==> config.mk <==
export PLATFORM = asap7
export DESIGN_NAME = fetch_unit
export DESIGN_NICKNAME = d
export VERILOG_FILES = /design/src/rtl/fetch_unit.sv
export SDC_FILE = /design/constraint.sdc
export NUM_CORES = 1
export LEC_CHECK = 0
export BUFFER_PORTS_ARGS = -buffer_cell BUFx2_ASAP7_75t_R
export CORE_ASPECT_RATIO = 0.6
export CORE_MARGIN = 2.5
export CORE_UTILIZATION = 55
export CORNER = BC
export CTS_BUF_LIST = BUFx4_ASAP7_75t_R BUFx8_ASAP7_75t_R
export CTS_CLUSTER_SIZE = 8
export DETAILED_ROUTE_END_ITERATION = 16
export PLACE_DENSITY_LB_ADDON = 0.12
export SLEW_MARGIN = 0
export SYNTH_ARGS = -nofsm -noshare
export SYNTH_HDL_FRONTEND = slang
export SYNTH_SLANG_ARGS = --single-unit
==> constraint.sdc <==
# times in ps, capacitances in fF
create_clock -name CLK -period 470 [get_ports CLK]
set_input_delay 47 -clock CLK [delete_from_list [all_inputs] [get_ports CLK]]
set_output_delay 47 -clock CLK [all_outputs]
set_load 5 [all_outputs]
==> src/rtl/fetch_unit.sv <==
// fetch_unit: instruction fetch stage. Owns the PC sequence, issues word
// aligned requests to instruction memory under a credit limit, buffers
// returned words with their PCs in a small FIFO for decode, and discards
// stale responses after a redirect.
module fetch_unit #(
  parameter int unsigned           DATA_WIDTH = 32,
  parameter int unsigned           DEPTH      = 4,
  parameter logic [DATA_WIDTH-1:0] RESET_PC   = '0
) (
  input  logic                  CLK,
  input  logic                  RST,
  output logic                  imem_req_valid,
  output logic [DATA_WIDTH-1:0] imem_req_addr,
  input  logic                  imem_req_ready,
  input  logic                  imem_rsp_valid,
  input  logic [DATA_WIDTH-1:0] imem_rsp_data,
  input  logic                  redirect_valid,
  input  logic [DATA_WIDTH-1:0] redirect_pc,
  output logic                  instr_valid,
  output logic [DATA_WIDTH-1:0] instr,
  output logic [DATA_WIDTH-1:0] instr_pc,
  input  logic                  instr_ready
);

  localparam int unsigned PW = $clog2(DEPTH);
  localparam int unsigned CW = PW + 1;

  typedef enum logic {
    FETCH = 1'b0,
    FLUSH = 1'b1
  } mode_t;

  mode_t mode_q, mode_d;

  logic [DATA_WIDTH-1:0] fetch_pc, fetch_pc_d;
  logic [DATA_WIDTH-1:0] rsp_pc, rsp_pc_d;
  logic [CW-1:0]         outstanding, outstanding_d;
  logic [CW-1:0]         drop_cnt, drop_cnt_d;
  logic [CW-1:0]         count, count_d;
  logic [PW-1:0]         rd_ptr, rd_ptr_d;
  logic [PW-1:0]         wr_ptr, wr_ptr_d;

  logic [DATA_WIDTH-1:0] mem_data [DEPTH];
  logic [DATA_WIDTH-1:0] mem_pc   [DEPTH];

  logic [CW:0]           credit_used;
  logic                  req_fire;
  logic                  discard;
  logic                  push;
  logic                  pop;
  logic [DATA_WIDTH-1:0] redirect_base;
  logic                  unused_redirect_lsbs;

  assign redirect_base        = {redirect_pc[DATA_WIDTH-1:2], 2'b00};
  assign unused_redirect_lsbs = ^redirect_pc[1:0];

  // Mode register: FLUSH while stale responses remain to be dropped.
  always_ff @(posedge CLK or negedge RST) begin
    if (!RST) mode_q <= FETCH;
    else      mode_q <= mode_d;
  end

  // Next mode follows the updated drop counter.
  always_comb begin
    mode_d = (drop_cnt_d != '0) ? FLUSH : FETCH;
  end

  // Handshake outputs and per-cycle events; reset gates the request and
  // delivery valids combinationally so they drop as soon as RST falls.
  always_comb begin
    credit_used    = {1'b0, count} + {1'b0, outstanding};
    imem_req_valid = RST && !redirect_valid && (credit_used < (CW+1)'(DEPTH));
    imem_req_addr  = fetch_pc;
    req_fire       = imem_req_valid && imem_req_ready;
    discard        = (mode_q == FLUSH) || redirect_valid;
    push           = imem_rsp_valid && !discard;
    instr_valid    = RST && !redirect_valid && (count != '0);
    pop            = instr_valid && instr_ready;
    instr          = mem_data[rd_ptr];
    instr_pc       = mem_pc[rd_ptr];
  end

  // Next-state datapath: PCs, credit/drop counters, FIFO occupancy.
  always_comb begin
    fetch_pc_d    = fetch_pc;
    rsp_pc_d      = rsp_pc;
    outstanding_d = outstanding + CW'(req_fire) - CW'(imem_rsp_valid);
    drop_cnt_d    = drop_cnt;
    count_d       = count;
    rd_ptr_d      = rd_ptr;
    wr_ptr_d      = wr_ptr;
    if (redirect_valid) begin
      // Every fetch still in flight (minus the one returning now, which is
      // discarded directly) belongs to a stale path; this also absorbs any
      // drop count left over from an earlier redirect.
      fetch_pc_d = redirect_base;
      rsp_pc_d   = redirect_base;
      drop_cnt_d = outstanding - CW'(imem_rsp_valid);
      count_d    = '0;
      rd_ptr_d   = '0;
      wr_ptr_d   = '0;
    end else begin
      if (req_fire) fetch_pc_d = fetch_pc + DATA_WIDTH'(4);
      if (push)     rsp_pc_d   = rsp_pc + DATA_WIDTH'(4);
      if (imem_rsp_valid && (drop_cnt != '0)) drop_cnt_d = drop_cnt - CW'(1);
      count_d  = count + CW'(push) - CW'(pop);
      wr_ptr_d = wr_ptr + PW'(push);
      rd_ptr_d = rd_ptr + PW'(pop);
    end
  end

  // Control state registers.
  always_ff @(posedge CLK or negedge RST) begin
    if (!RST) begin
      fetch_pc    <= RESET_PC;
      rsp_pc      <= RESET_PC;
      outstanding <= '0;
      drop_cnt    <= '0;
      count       <= '0;
      rd_ptr      <= '0;
      wr_ptr      <= '0;
    end else begin
      fetch_pc    <= fetch_pc_d;
      rsp_pc      <= rsp_pc_d;
      outstanding <= outstanding_d;
      drop_cnt    <= drop_cnt_d;
      count       <= count_d;
      rd_ptr      <= rd_ptr_d;
      wr_ptr      <= wr_ptr_d;
    end
  end

  // FIFO storage: kept responses written with their PC.
  always_ff @(posedge CLK) begin
    if (push) begin
      mem_data[wr_ptr] <= imem_rsp_data;
      mem_pc[wr_ptr]   <= rsp_pc;
    end
  end

endmodule

### Word level (Yosys, flattened, before mapping)

Memory sizes are Yosys's and may differ from the RTL's.
Cells that the tools add are included.

* RAM bits: 256
* output and inout bits: 98
* flip-flop bits (word level): 78
* bits of input ports: 70
* memories kept: 2
* word-level logic and storage cells: 49

Memory list
* mem_data: depth 4, bits a word 32, rd ports 1, clocked after memory_dff 0, wr ports 1, RTL line 43 `logic [DATA_WIDTH-1:0] mem_data [DEPTH];`
* mem_pc: depth 4, bits a word 32, rd ports 1, clocked after memory_dff 0, wr ports 1, RTL line 44 `logic [DATA_WIDTH-1:0] mem_pc [DEPTH];`

* $add $sub $neg: 11
* reduce and logical (&&, ||, !) cells: 15
* order comparisons: 1
* multiplexer cells: 12

Operators with widths (number)
* $mux W32: 4
* $add A32 B3 Y32 const B: 2
* $mux W3: 3
* $reduce_bool A3 Y1: 3
* $sub A3 B1 Y3: 3
* $logic_and A1 B1 Y1: 7
* $add A3 B1 Y3: 2
* $add A2 B1 Y2: 2
* $add A3 B3 Y4: 1
* $lt A4 B3 Y1 const B: 1
* $mux W2: 2
* $reduce_bool A2 Y1: 2
* $mux W1: 3
* $sub A3 B1 Y3 const B: 1
* $logic_not A1 Y1: 2
* $logic_or A1 B1 Y1: 1

### Longest topological paths before layout

Gate-level depths: netlist (run 1).

* depth after elaboration: 6
* depth in mapped cells: 9
* mapped depth without buffers: 9

### Least setup slack after synthesis (run 1)

Ideal clock, no wire load.

* path type: register to register
* from: register outstanding[1]
* to: register outstanding[2]
* period minus slack after synthesis: 286.7 ps
* library setup time: 14.7 ps
* stages on the path, launching flop included: 10
* buffers on the path: 0
* data required time: 455.3 ps
* setup slack: 183.3 ps
* data arrival time: 271.9 ps
* cell sequence: DFFASRHQNx1 -> AOI211x1 -> OR5x1 -> INVx2 -> AND2x4 -> XNOR2x2 -> NOR2x1 -> FAx1 -> XNOR2x2 -> XNOR2x2

* word-level cells in the longest chain between the ends: 6

Ends and longest elaborated chain
* start: declaration: RTL line 37 `logic [CW-1:0] outstanding, outstanding_d;`
* start signal: assignment: RTL line 125 `outstanding <= outstanding_d;`
* $add A3 B3 Y4: RTL line 71 `credit_used = {1'b0, count} + {1'b0, outstanding};`
* $lt A4 B3 Y1: RTL line 72 `imem_req_valid = RST && !redirect_valid && (credit_used < (CW+1)'(DEPTH));`
* $logic_and A1 B1 Y1: RTL line 72
* via imem_req_valid: RTL line 12 `output logic imem_req_valid,`
* $logic_and A1 B1 Y1: RTL line 74 `req_fire = imem_req_valid && imem_req_ready;`
* $add A3 B1 Y3: RTL line 87 `outstanding_d = outstanding + CW'(req_fire) - CW'(imem_rsp_valid);`
* $sub A3 B1 Y3: RTL line 87
* via outstanding_d[2]: RTL line 37

The timed path passes the listed nets, and every way through them passes these cells.
A chain may end at the register's enable or synchronous reset.

### Worst setup path after layout (run 1)

* from: register rd_ptr[1]
* to: output instr_pc[24]

* word-level cells in the longest chain between the ends: 1

Ends and longest elaborated chain
* start: declaration: RTL line 40 `logic [PW-1:0] rd_ptr, rd_ptr_d;`
* start signal: assignment: RTL line 128 `rd_ptr <= rd_ptr_d;`
* $mem_v2 Z4 W32
* end: declaration: RTL line 21 `output logic [DATA_WIDTH-1:0] instr_pc,`

Every way passes these cells.

==> results of run 1 <==
## timing repair
action,CTS,global route
resized for setup,0,0
endpoints found under the hold margin,150,0
hold buffers,45,0
## final cells by class
type | count | area [um^2]
well taps | 143 | 4.17
clock buffers | 63 | 10.0
clock inverters | 1 | 0.102
tie cells | 78 | 3.41
multi-input cells | 1130 | 110
fillers | 2225 | 152
inverters | 169 | 7.41
flip-flops and latches | 322 | 100
repair buffers | 226 | 17.2
## registers in the layout, summed over array words and instances (netlist names)
signal         count
mode_q             1
outstanding        3
wr_ptr             2
count              3
mem_data         128
imem_req_addr     30
mem_pc           120
drop_cnt           3
rsp_pc            30
rd_ptr             2
## kinds of logic after synthesis
| group | count (synthesis) |
|---|---|
| AOI/OAI and AO/OA | 536 |
| DFF | 322 |
| adders and majority gates | 2 |
| buffers and inverters | 318 |
| other | 2 |
| xor gates and xnor gates | 39 |
| and+or+nand+nor | 553 |
## tightest hold or removal path, stage by stage
cell	delay, ps
BUFx2	10
AND2x2	14
AO31x2	10
## through the flow
stage | worst slack (ps) | hold WS, ps | instance area, um^2
2_1_floorplan | 183 | 30.1 | 233
3_3_place_gp | 142 | 45.9 | 239
3_5_place_dp | 139 | 45.9 | 239
4_1_cts | 126 | 1.59 | 253
5_1_grt | 106 | 2.16 | 253
6_report | 112 | 5.96 | 253
## power by group through the flow
stage | registers (mW) | clock network [mW] | logic (mW)
final | 1.63 | 0.910 | 1.32
after global routing | 1.65 | 0.955 | 1.39
after CTS | 1.63 | 0.918 | 1.34
after detailed placement | 1.66 | 0 | 1.32
after global placement | 1.66 | 0 | 1.31
after floorplan | 1.62 | 0 | 1.12
## per-layer routing
layer	vias up	routed length, um	part of all wire (%)	GRT usage, %
M6	0	0	0	0
M7	-	0	0	0
M5	4	208	4.2	2.30
M2	8563	1960	40	20.7
M3	984	2240	46	17.0
M1	6138	-	-	-
M4	225	494	10	2.57
## placed cells by master, fill, tap and decap left out, types with 13 or more instances in the layout
| master | count |
|---|---|
| BUFx8 | 49 |
| XOR2x2 | 20 |
| OR3x1 | 19 |
| NOR2x1 | 138 |
| INVx1 | 168 |
| TIEHIx1 | 74 |
| DFFASRHQNx1 | 74 |
| OR4x1 | 27 |
| AND2x2 | 158 |
| OA21x2 | 67 |
| OR5x1 | 21 |
| BUFx4 | 14 |
| BUFx2 | 206 |
| BUFx3 | 13 |
| XNOR2x2 | 17 |
| DFFHQNx1 | 248 |
| AOI21x1 | 64 |
| OA211x2 | 66 |
| NAND2x1 | 140 |
| AO21x1 | 297 |
| OR2x2 | 24 |
| OAI21x1 | 19 |
## how the worst max path moves through the flow
stage / startpoint / to / slack [ps]
6_report: rd_ptr[1] / instr_pc[24] / 112
5_1_grt: rd_ptr[1] / instr_pc[24] / 106
4_1_cts: rd_ptr[1] / instr_pc[23] / 126
3_5_place_dp: RST / outstanding[2] / 139
3_3_place_gp: RST / outstanding[2] / 142
2_1_floorplan: outstanding[1] / outstanding[2] / 183
==> key figures, run 1 <==
Floorplanning
  – Die Area: roughly 650 um^2
  – Row cnt: 57
  – Core area: 405 um^2
  – Die W: 31.4 um
  – Starting density of the core: 56.6%
  – Top Ports: 168
  – Die height: 20.8 um

Setup path
  – Worst Setup Start Kind: flip-flop
  – Flop-to-flop setup slack: roughly 130 ps
  – Worst R2R Path Depth: 9
  – CP cell instances: BUFx6f -> OA211x2 -> AO21x1 -> BUFx2
  – Highest net fanout along the worst path: 88
  – Critical Path Slowest Stage Cell: DFFASRHQNx1
  – RR Endpoint: outstanding[2]
  – Buf+Inv Stages, Crit Path: 2
  – CP top delay family: flip-flops
  – WP depth: 4
  – RR Startpoint: outstanding[1]
  – Element type at the critical path end: output pin
  – Crit Path Category: reg2out
  – WP data arrival: between 300 and 400 ps
  – Max stage delay on crit path: 78 ps
  – CP required: 423 ps

Logic synthesis
  – Top_reg_cell synth: DFFHQNx1
  – Synth top area share: 31.6%
  – Flops & latches, synth: 322
  – Xor/xnor share of the synthesized area: 2.74%
  – Syn Inst Count: 1772
  – Library cells used by synthesis: 37
  – Largest family of logic cells by synthesized area: compound AO/OA/AOI/OAI gates
  – Asr flop ratio synth: 23.0%
  – Post-synth top cells: AO21x1 (297), DFFHQNx1 (248), INVx1 (168)
  – Sequential-to-total area share from yosys stat: a little over two fifths
  – Synthesized-area fraction occupied by adder cells: 0.178%
  – Synth warnings: 1
  – Synth Cell Area: 229 um^2
  – Complex-gate fraction of the synthesized area: 23.4%
  – Synth area leaders: DFFHQNx1 (32%), DFFASRHQNx1 (12%), AO21x1 (11%), AND2x2 (6.0%), NAND2x1 (5.3%)
  – Area leader, netlist: DFFHQNx1
  – Avg Cell Area, Syn: 0.129 um^2
  – Simple-Gate Fraction of Synth Area: 21.7%
  – Count leader, synth: AO21x1

Global route
  – GR Overflow Total: 0
  – First-pass GRT wire length: 7520 um
  – Tot GR Track Use: 8.73%
  – Pin count of the biggest net entering global routing: 89
  – Number of global-route vias before repair: 14400

Timing
  – Unrepaired setup endpoints after global routing: false
  – Period utilization: between 70% and 80%
  – Fmax: 2.79 GHz
  – Slew of the pin with the lowest slew margin: 204 ps
  – Layout Skew: 5.68 ps
  – Final hold violations: 0
  – Final setup viols: 0
  – Total negative slack: 0 ps
  – Tmin final: 358 ps
  – Slew HR: between 30 and 40%
  – Max Slew Vio Count: 0

Clock network
  – H-tree depth: 2
  – Post-CTS Setup Bufs: 0
  – Latest clock arrival within the worst-skew pair: ~65 ps
  – CTS root buffer: BUFx8
  – CTS tree: built
  – Clock-pin slew on the worst setup and hold paths: 10 ps
  – Max Root-Sink Buffers: 3
  – # clock sinks: 322
  – Cts bufs inserted: 46

Power
  – Switching share of power: 30.8%
  – P_sw: 1.19 mW
  – Clock Power Share: roughly a quarter
  – Peak supply drop: 5.20 mV
  – Overall Power: 3.86 mW
  – Power Dens Cells: 15300 nW/um^2
  – Int Pwr: between 2 and 3 mW
  – Register share of total power: a little over two fifths
  – Gate power share: 34.2%
  – LEAKAGE: 157 nW

Placed design
  – RD Place Congestion: roughly 0.56
  – DP Cell Count: 2023
  – DP HPWL: 3230 um
  – PortBufs: about 160

Drt
  – Residual DRC count: 0
  – Drt first pass iters: 4
  – Routed wire length: 4910 um
  – WL/cell: 2.30 um
  – Vias per cell: 7.46
  – Via count: about 16000
  – Antenna Nets Post-Route: 0
  – Iter 0 DRT Violations: around 330

Finish
  – Ant. Diodes: 0
  – Layout cell share with drive strength beyond 1: 32.7%
  – Area growth, synth to finish: 10.3%
  – Final design utilization: a little over three fifths
  – NumNets Final: 2045
  – Non-Filler Instances: 2132

Min path
  – Worst Hold Path EP: imem_req_addr[13]
  – Hold path depth: 3
  – Worst Hold Launch: redirect_pc[13]
  – Hold Path Class: in2reg

Run status
  – Outcome: complete, no violations

Job
  – Max_cap viols: 0
Power figures use the tool's default switching activity.
==> run 2: changes to the inputs <==
==> constraint.sdc (replaced) <==
# times in ps, capacitances in fF
create_clock -name CLK -period 325 [get_ports CLK]
set_input_delay 32.5 -clock CLK [delete_from_list [all_inputs] [get_ports CLK]]
set_output_delay 32.5 -clock CLK [all_outputs]
set_load 5 [all_outputs]
==> key figures, run 2 (synthesis gave the netlist of run 1 again) <==
Floorplanning
  – Die height: 20.8 um (unchanged)
  – Die Area: 653 um^2 (unchanged)
  – Core area: 405 um^2 (unchanged)
  – Row cnt: 57 (unchanged)
  – Starting density of the core: 56.6% (unchanged)
  – Top Ports: 168 (unchanged)
  – Die W: 31.4 um (unchanged)

Timing
  – Slew of the pin with the lowest slew margin: 205 ps (+1.16 ps)
  – Period utilization: 104%
  – Fmax: between 2 and 3 GHz
  – Unrepaired setup endpoints after global routing: false
  – Final hold violations: 0 (unchanged)
  – Hold WS: 4.51 ps (-1.45 ps)
  – Layout Skew: 4.51 ps (-1.17 ps)
  – Final setup viols: 8 (+8)
  – Max Slew Vio Count: 0 (unchanged)
  – Tmin final: roughly 340 ps
  – Final WS setup: -12.2 ps (-124 ps)
  – Slew HR: 35.9% (-0.36 points)

Clock network
  – CTS resizes: 0 (unchanged)
  – # clock sinks: 322 (unchanged)
  – CTS tree: built
  – Cts bufs inserted: 46 (unchanged)
  – H-tree depth: 2 (unchanged)
  – Max Root-Sink Buffers: 3 (unchanged)
  – CTS root buffer: BUFx8
  – Post-CTS Setup Bufs: 0 (unchanged)
  – Latest clock arrival within the worst-skew pair: 64 ps (about the same)
  – Clock-pin slew on the worst setup and hold paths: 11 ps (about the same)

Setup path
  – WP depth: 4 (unchanged)
  – CP top delay family: compound AO/OA/AOI/OAI gates
  – CP required: 293 ps (-131 ps)
  – WP data arrival: 305 ps (-6 ps)
  – Max stage delay on crit path: 55 ps (-22 ps)
  – Worst Setup Start Kind: flip-flop
  – Critical Path Slowest Stage Cell: OA211x2
  – Worst R2R Path Depth: 9 (unchanged)
  – Element type at the critical path end: output pin
  – CP cell instances: BUFx24 -> OA211x2 -> AO21x1 -> BUFx2
  – Buf+Inv Stages, Crit Path: 2 (unchanged)
  – Highest net fanout along the worst path: 122 (+39%)
  – Crit Path Category: reg2out

Drt
  – Routed wire length: 4920 um (+0.39%)
  – Iter 0 DRT Violations: 308 (-7.8%)
  – Residual DRC count: 0 (unchanged)
  – Via count: 16300 (+2.5%)
  – WL/cell: 2.21 um (-3.9%)
  – Vias per cell: 7.32 (-1.9%)
  – Antenna Nets Post-Route: 0 (unchanged)
  – Drt first pass iters: 4 (unchanged)

Finish
  – Largest Register: mem_data
  – Biggest regs: mem_data (128), mem_pc (120)
  – NumNets Final: 2138 (+4.5%)
  – Fillers: 2140 (-3.8%)
  – Ant. Diodes: 0 (unchanged)
  – Max reg flops: 128 (unchanged)
  – Most frequent cells in the layout: AO21x1 (297), BUFx2 (275), DFFHQNx1 (248)
  – Commonest non-fill, non-tap cell in the layout: AO21x1
  – Final design utilization: 64.4% (+2.0 points)
  – Layout cell share with drive strength beyond 1: 35.8% (+3.1 points)
  – Area growth, synth to finish: 13.8%

Global route
  – Number of global-route vias before repair: 14900 (+4.1%)
  – Pin count of the biggest net entering global routing: 123 (+38%)
  – Tot GR Track Use: 8.82% (+0.092 points)
  – First-pass GRT wire length: 7660 um (+1.9%)
  – GR Overflow Total: 0 (unchanged)

Power
  – Overall Power: 5.64 mW (+46%)
  – Peak supply drop: 8.90 mV (+71%)
  – Power Dens Cells: 21600 nW/um^2 (+41%)
  – LEAKAGE: 164 nW (+4.6%)

Placed design
  – DP HPWL: 3340 um (+3.5%)
  – RD Place Congestion: 0.569 (+0.89%)
  – PortBufs: 161 (unchanged)

Job
  – Max_cap viols: 0 (unchanged)

Min path
  – Hold Path Class: in2async

Run status
  – Outcome: finished with violations
  – Failing checks: negative setup slack
## run 2: path summary, 6_finish.rpt
kind | from | to | slack [ps]
worst max-delay path | rd_ptr[1] | instr_pc[10] | -12
worst min-delay path | RST | outstanding[1] | 5
worst max register to register | outstanding[1] | outstanding[2] | 25
worst min register to register | mem_pc[3][2] | mem_pc[3][2] | 46
max in group asynchronous | RST | imem_req_addr[13] | 242
min in group CLK | redirect_pc[3] | imem_req_addr[3] | 5
## run 2: timing repair
item                                    4_1_cts  5_1_grt
endpoints found under the hold margin       194        0
endpoints found under the setup margin        0        0
hold buffers                                114        0
## run 2: cell type report
cell class | count | area [um^2] | share of cell area (%)
tie | 78 | 3.41 | 1.31
inverter | 169 | 7.41 | 2.84
clock inverter | 1 | 0.102 | 0.0391
tap | 143 | 4.17 | 1.60
timing repair buffer | 319 | 24.9 | 9.54
sequential | 322 | 100 | 38.5
multi-input combinational | 1130 | 110 | 42.2
clock buffer | 66 | 10.3 | 3.95
## run 2: per-stage QoR
step	setup TNS [ps]	cell area, um^2	setup WS [ps]	cells
CTS	0	261	25.0	2228
detailed placement	0	242	29.3	2047
finish	-68.6	261	-12.2	2228
floorplan	0	233	38.3	1848
global route	0	261	3.80	2228
global placement	0	242	31.2	2047
## run 2: worst min-delay path, stage by stage
cell   delay, ps
BUFx2         10
BUFx2         11
BUFx2         14
BUFx2         22
## run 2: per-layer routing
layer	track usage (%)	vias up	routed length (um)
M7	0	-	0
M4	2.33	213	502
M6	0	0	6
M3	17.1	973	2270
M1	-	6327	-
M5	2.40	4	218
M2	21.1	8802	1930
## run 2: power breakdown
| part | internal [mW] | switching, mW |
|---|---|---|
| registers | 2.10 | 0.248 |
| logic | 1.01 | 0.942 |
| clock network | 0.801 | 0.538 |
| total | 3.91 | 1.73 |
==> run 3: changes to the inputs <==
==> constraint.sdc (replaced) <==
# times in ps, capacitances in fF
create_clock -name CLK -period 410 [get_ports CLK]
set_input_delay 41 -clock CLK [delete_from_list [all_inputs] [get_ports CLK]]
set_output_delay 41 -clock CLK [all_outputs]
set_load 5 [all_outputs]
==> key figures, run 3 (synthesis gave the netlist of run 1 again) <==
Power
  – Register share of total power: 42.2% (+0.6 points)
  – Int Pwr: 3.07 mW (-22%)
  – P_sw: 1.36 mW (-21%)
  – Clock Power Share: 23.6% (-0.2 points)
  – Power Dens Cells: 17400 nW/um^2 (-20%)
  – Peak supply drop: 6.28 mV (-29%)
  – Gate power share: 34.2% (-0.4 points)
  – Switching share of power: 30.8% (+0.13 points)
  – LEAKAGE: 159 nW (-3.2%)
  – Overall Power: 4.43 mW (-21%)

Setup path
  – WP data arrival: 326 ps (+21 ps)
  – RR Startpoint: outstanding[1]
  – Flop-to-flop setup slack: 81 ps (+56 ps)
  – Worst Setup Start Kind: flip-flop
  – RR Endpoint: outstanding[2]
  – Element type at the critical path end: output pin
  – Worst R2R Path Depth: 9 (unchanged)
  – Highest net fanout along the worst path: 74 (-39%)
  – CP required: 369 ps (+77 ps)
  – Crit Path Category: reg2out

Timing
  – Layout Skew: 4.40 ps (-0.108 ps)
  – Tmin final: 367 ps
  – Slew of the pin with the lowest slew margin: 200 ps (-5.21 ps)
  – Final setup viols: 0 (-8)
  – Slew HR: 37.6% (+1.6 points)
  – Total negative slack: 0 ps (+68.6 ps)
  – Fmax: about 2.7 GHz
  – Max Slew Vio Count: 0 (unchanged)
  – Final hold violations: 0 (unchanged)
  – Unrepaired setup endpoints after global routing: false
  – Period utilization: 89.4%
  – Hold WS: 4.13 ps (-0.378 ps)

Finish
  – Most frequent cells in the layout: AO21x1 (297), DFFHQNx1 (248), BUFx2 (226)
  – Area growth, synth to finish: 11.2%
  – Commonest non-fill, non-tap cell in the layout: AO21x1
  – Final design utilization: 63.0% (-1.4 points)
  – Non-Filler Instances: 2161 (-3.0%)
  – NumNets Final: 2074 (-3.0%)
  – Biggest regs: mem_data (128), mem_pc (120)
  – Layout cell share with drive strength beyond 1: 33.7% (-2.1 points)
  – Largest Register: mem_data
  – Ant. Diodes: 0 (unchanged)
  – Max reg flops: 128 (unchanged)

Global route
  – Pin count of the biggest net entering global routing: 75 (-39%)
  – First-pass GRT wire length: 7490 um (-2.3%)
  – Tot GR Track Use: 8.64% (-0.18 points)
  – Number of global-route vias before repair: 14400 (-3.8%)
  – GR Overflow Total: 0 (unchanged)

Job
  – Max_cap viols: 0 (unchanged)

Min path
  – Hold path depth: 3
  – Worst Hold Launch: redirect_pc[5]
  – Worst Hold Path EP: imem_req_addr[5]
  – Hold Path Class: in2reg

Placed design
  – DP Cell Count: 2032 (-0.73%)
  – RD Place Congestion: 0.554 (-2.5%)
  – DP HPWL: 3250 um (-2.5%)
  – PortBufs: 161 (unchanged)

Floorplanning
  – Row cnt: 57 (unchanged)
  – Die Area: 653 um^2 (unchanged)
  – Core area: 405 um^2 (unchanged)
  – Die W: 31.4 um (unchanged)
  – Top Ports: 168 (unchanged)
  – Starting density of the core: 56.6% (unchanged)
  – Die height: 20.8 um (unchanged)

Clock network
  – Cts bufs inserted: 46 (unchanged)
  – Clock-pin slew on the worst setup and hold paths: 11 ps (about the same)
  – # clock sinks: 322 (unchanged)
  – CTS resizes: 0 (unchanged)
  – Hold buffers post-CTS: 59 (-48%)
  – Post-CTS Setup Bufs: 0 (unchanged)
  – H-tree depth: 2 (unchanged)
  – CTS root buffer: BUFx8
  – Latest clock arrival within the worst-skew pair: 63 ps (about the same)
  – Max Root-Sink Buffers: 3 (unchanged)
  – CTS tree: built

Run status
  – Outcome: complete, no violations

Drt
  – Via count: 15800 (-3.2%)
  – Residual DRC count: 0 (unchanged)
  – Routed wire length: 4820 um (-2.0%)
  – Iter 0 DRT Violations: 373 (+21%)
  – Antenna Nets Post-Route: 0 (unchanged)
  – Vias per cell: 7.31 (-0.22%)
  – Drt first pass iters: 4 (unchanged)
  – WL/cell: 2.23 um (+1.0%)
## run 3: critical path: stages, from the launching register on
cell	delay, ps
DFFASRHQNx1	74
BUFx6f	34
OA211x2	55
AO21x1	19
BUFx2	21
## run 3: layout make-up
class                   count  area (um^2)
multi-input cells        1130          110
well taps                 143         4.17
clock inverters             1        0.102
tie cells                  78         3.41
repair buffers            255         19.4
fillers                  2169          150
clock buffers              63         10.0
flip-flops and latches    322          100
inverters                 169         7.41
## run 3: power by group through the flow
stage	combinational, mW	sequential (mW)	clock [mW]
global route	1.59	1.89	1.10
finish	1.52	1.87	1.04
global placement	1.50	1.90	0
detailed placement	1.51	1.90	0
CTS	1.53	1.87	1.05
floorplan	1.28	1.85	0
## run 3: worst max path at each step
stage          cells after the start      startpoint             end  slack, ps
2_1_floorplan                      9  outstanding[1]  outstanding[2]        123
3_3_place_gp                      10             RST  outstanding[2]         79
3_5_place_dp                      10             RST  outstanding[2]         78
4_1_cts                            5       rd_ptr[1]     instr_pc[7]         86
5_1_grt                            4       rd_ptr[1]    instr_pc[30]         51
6_report                           4       rd_ptr[1]    instr_pc[30]         43
## run 3: stage by stage
| stage | instance area, um^2 | setup WS (ps) |
|---|---|---|
| 3_3_place_gp | 240 | 78.6 |
| 6_report | 255 | 43.3 |
| 3_5_place_dp | 240 | 77.6 |
| 5_1_grt | 255 | 50.8 |
| 4_1_cts | 255 | 85.7 |
| 2_1_floorplan | 233 | 123 |
## run 3: per-layer routing
metal,global-route usage [%],wire [um]
M3,16.8,2230
M2,20.6,1920
M6,0,0
M7,0,0
M5,2.22,204
M4,2.47,474
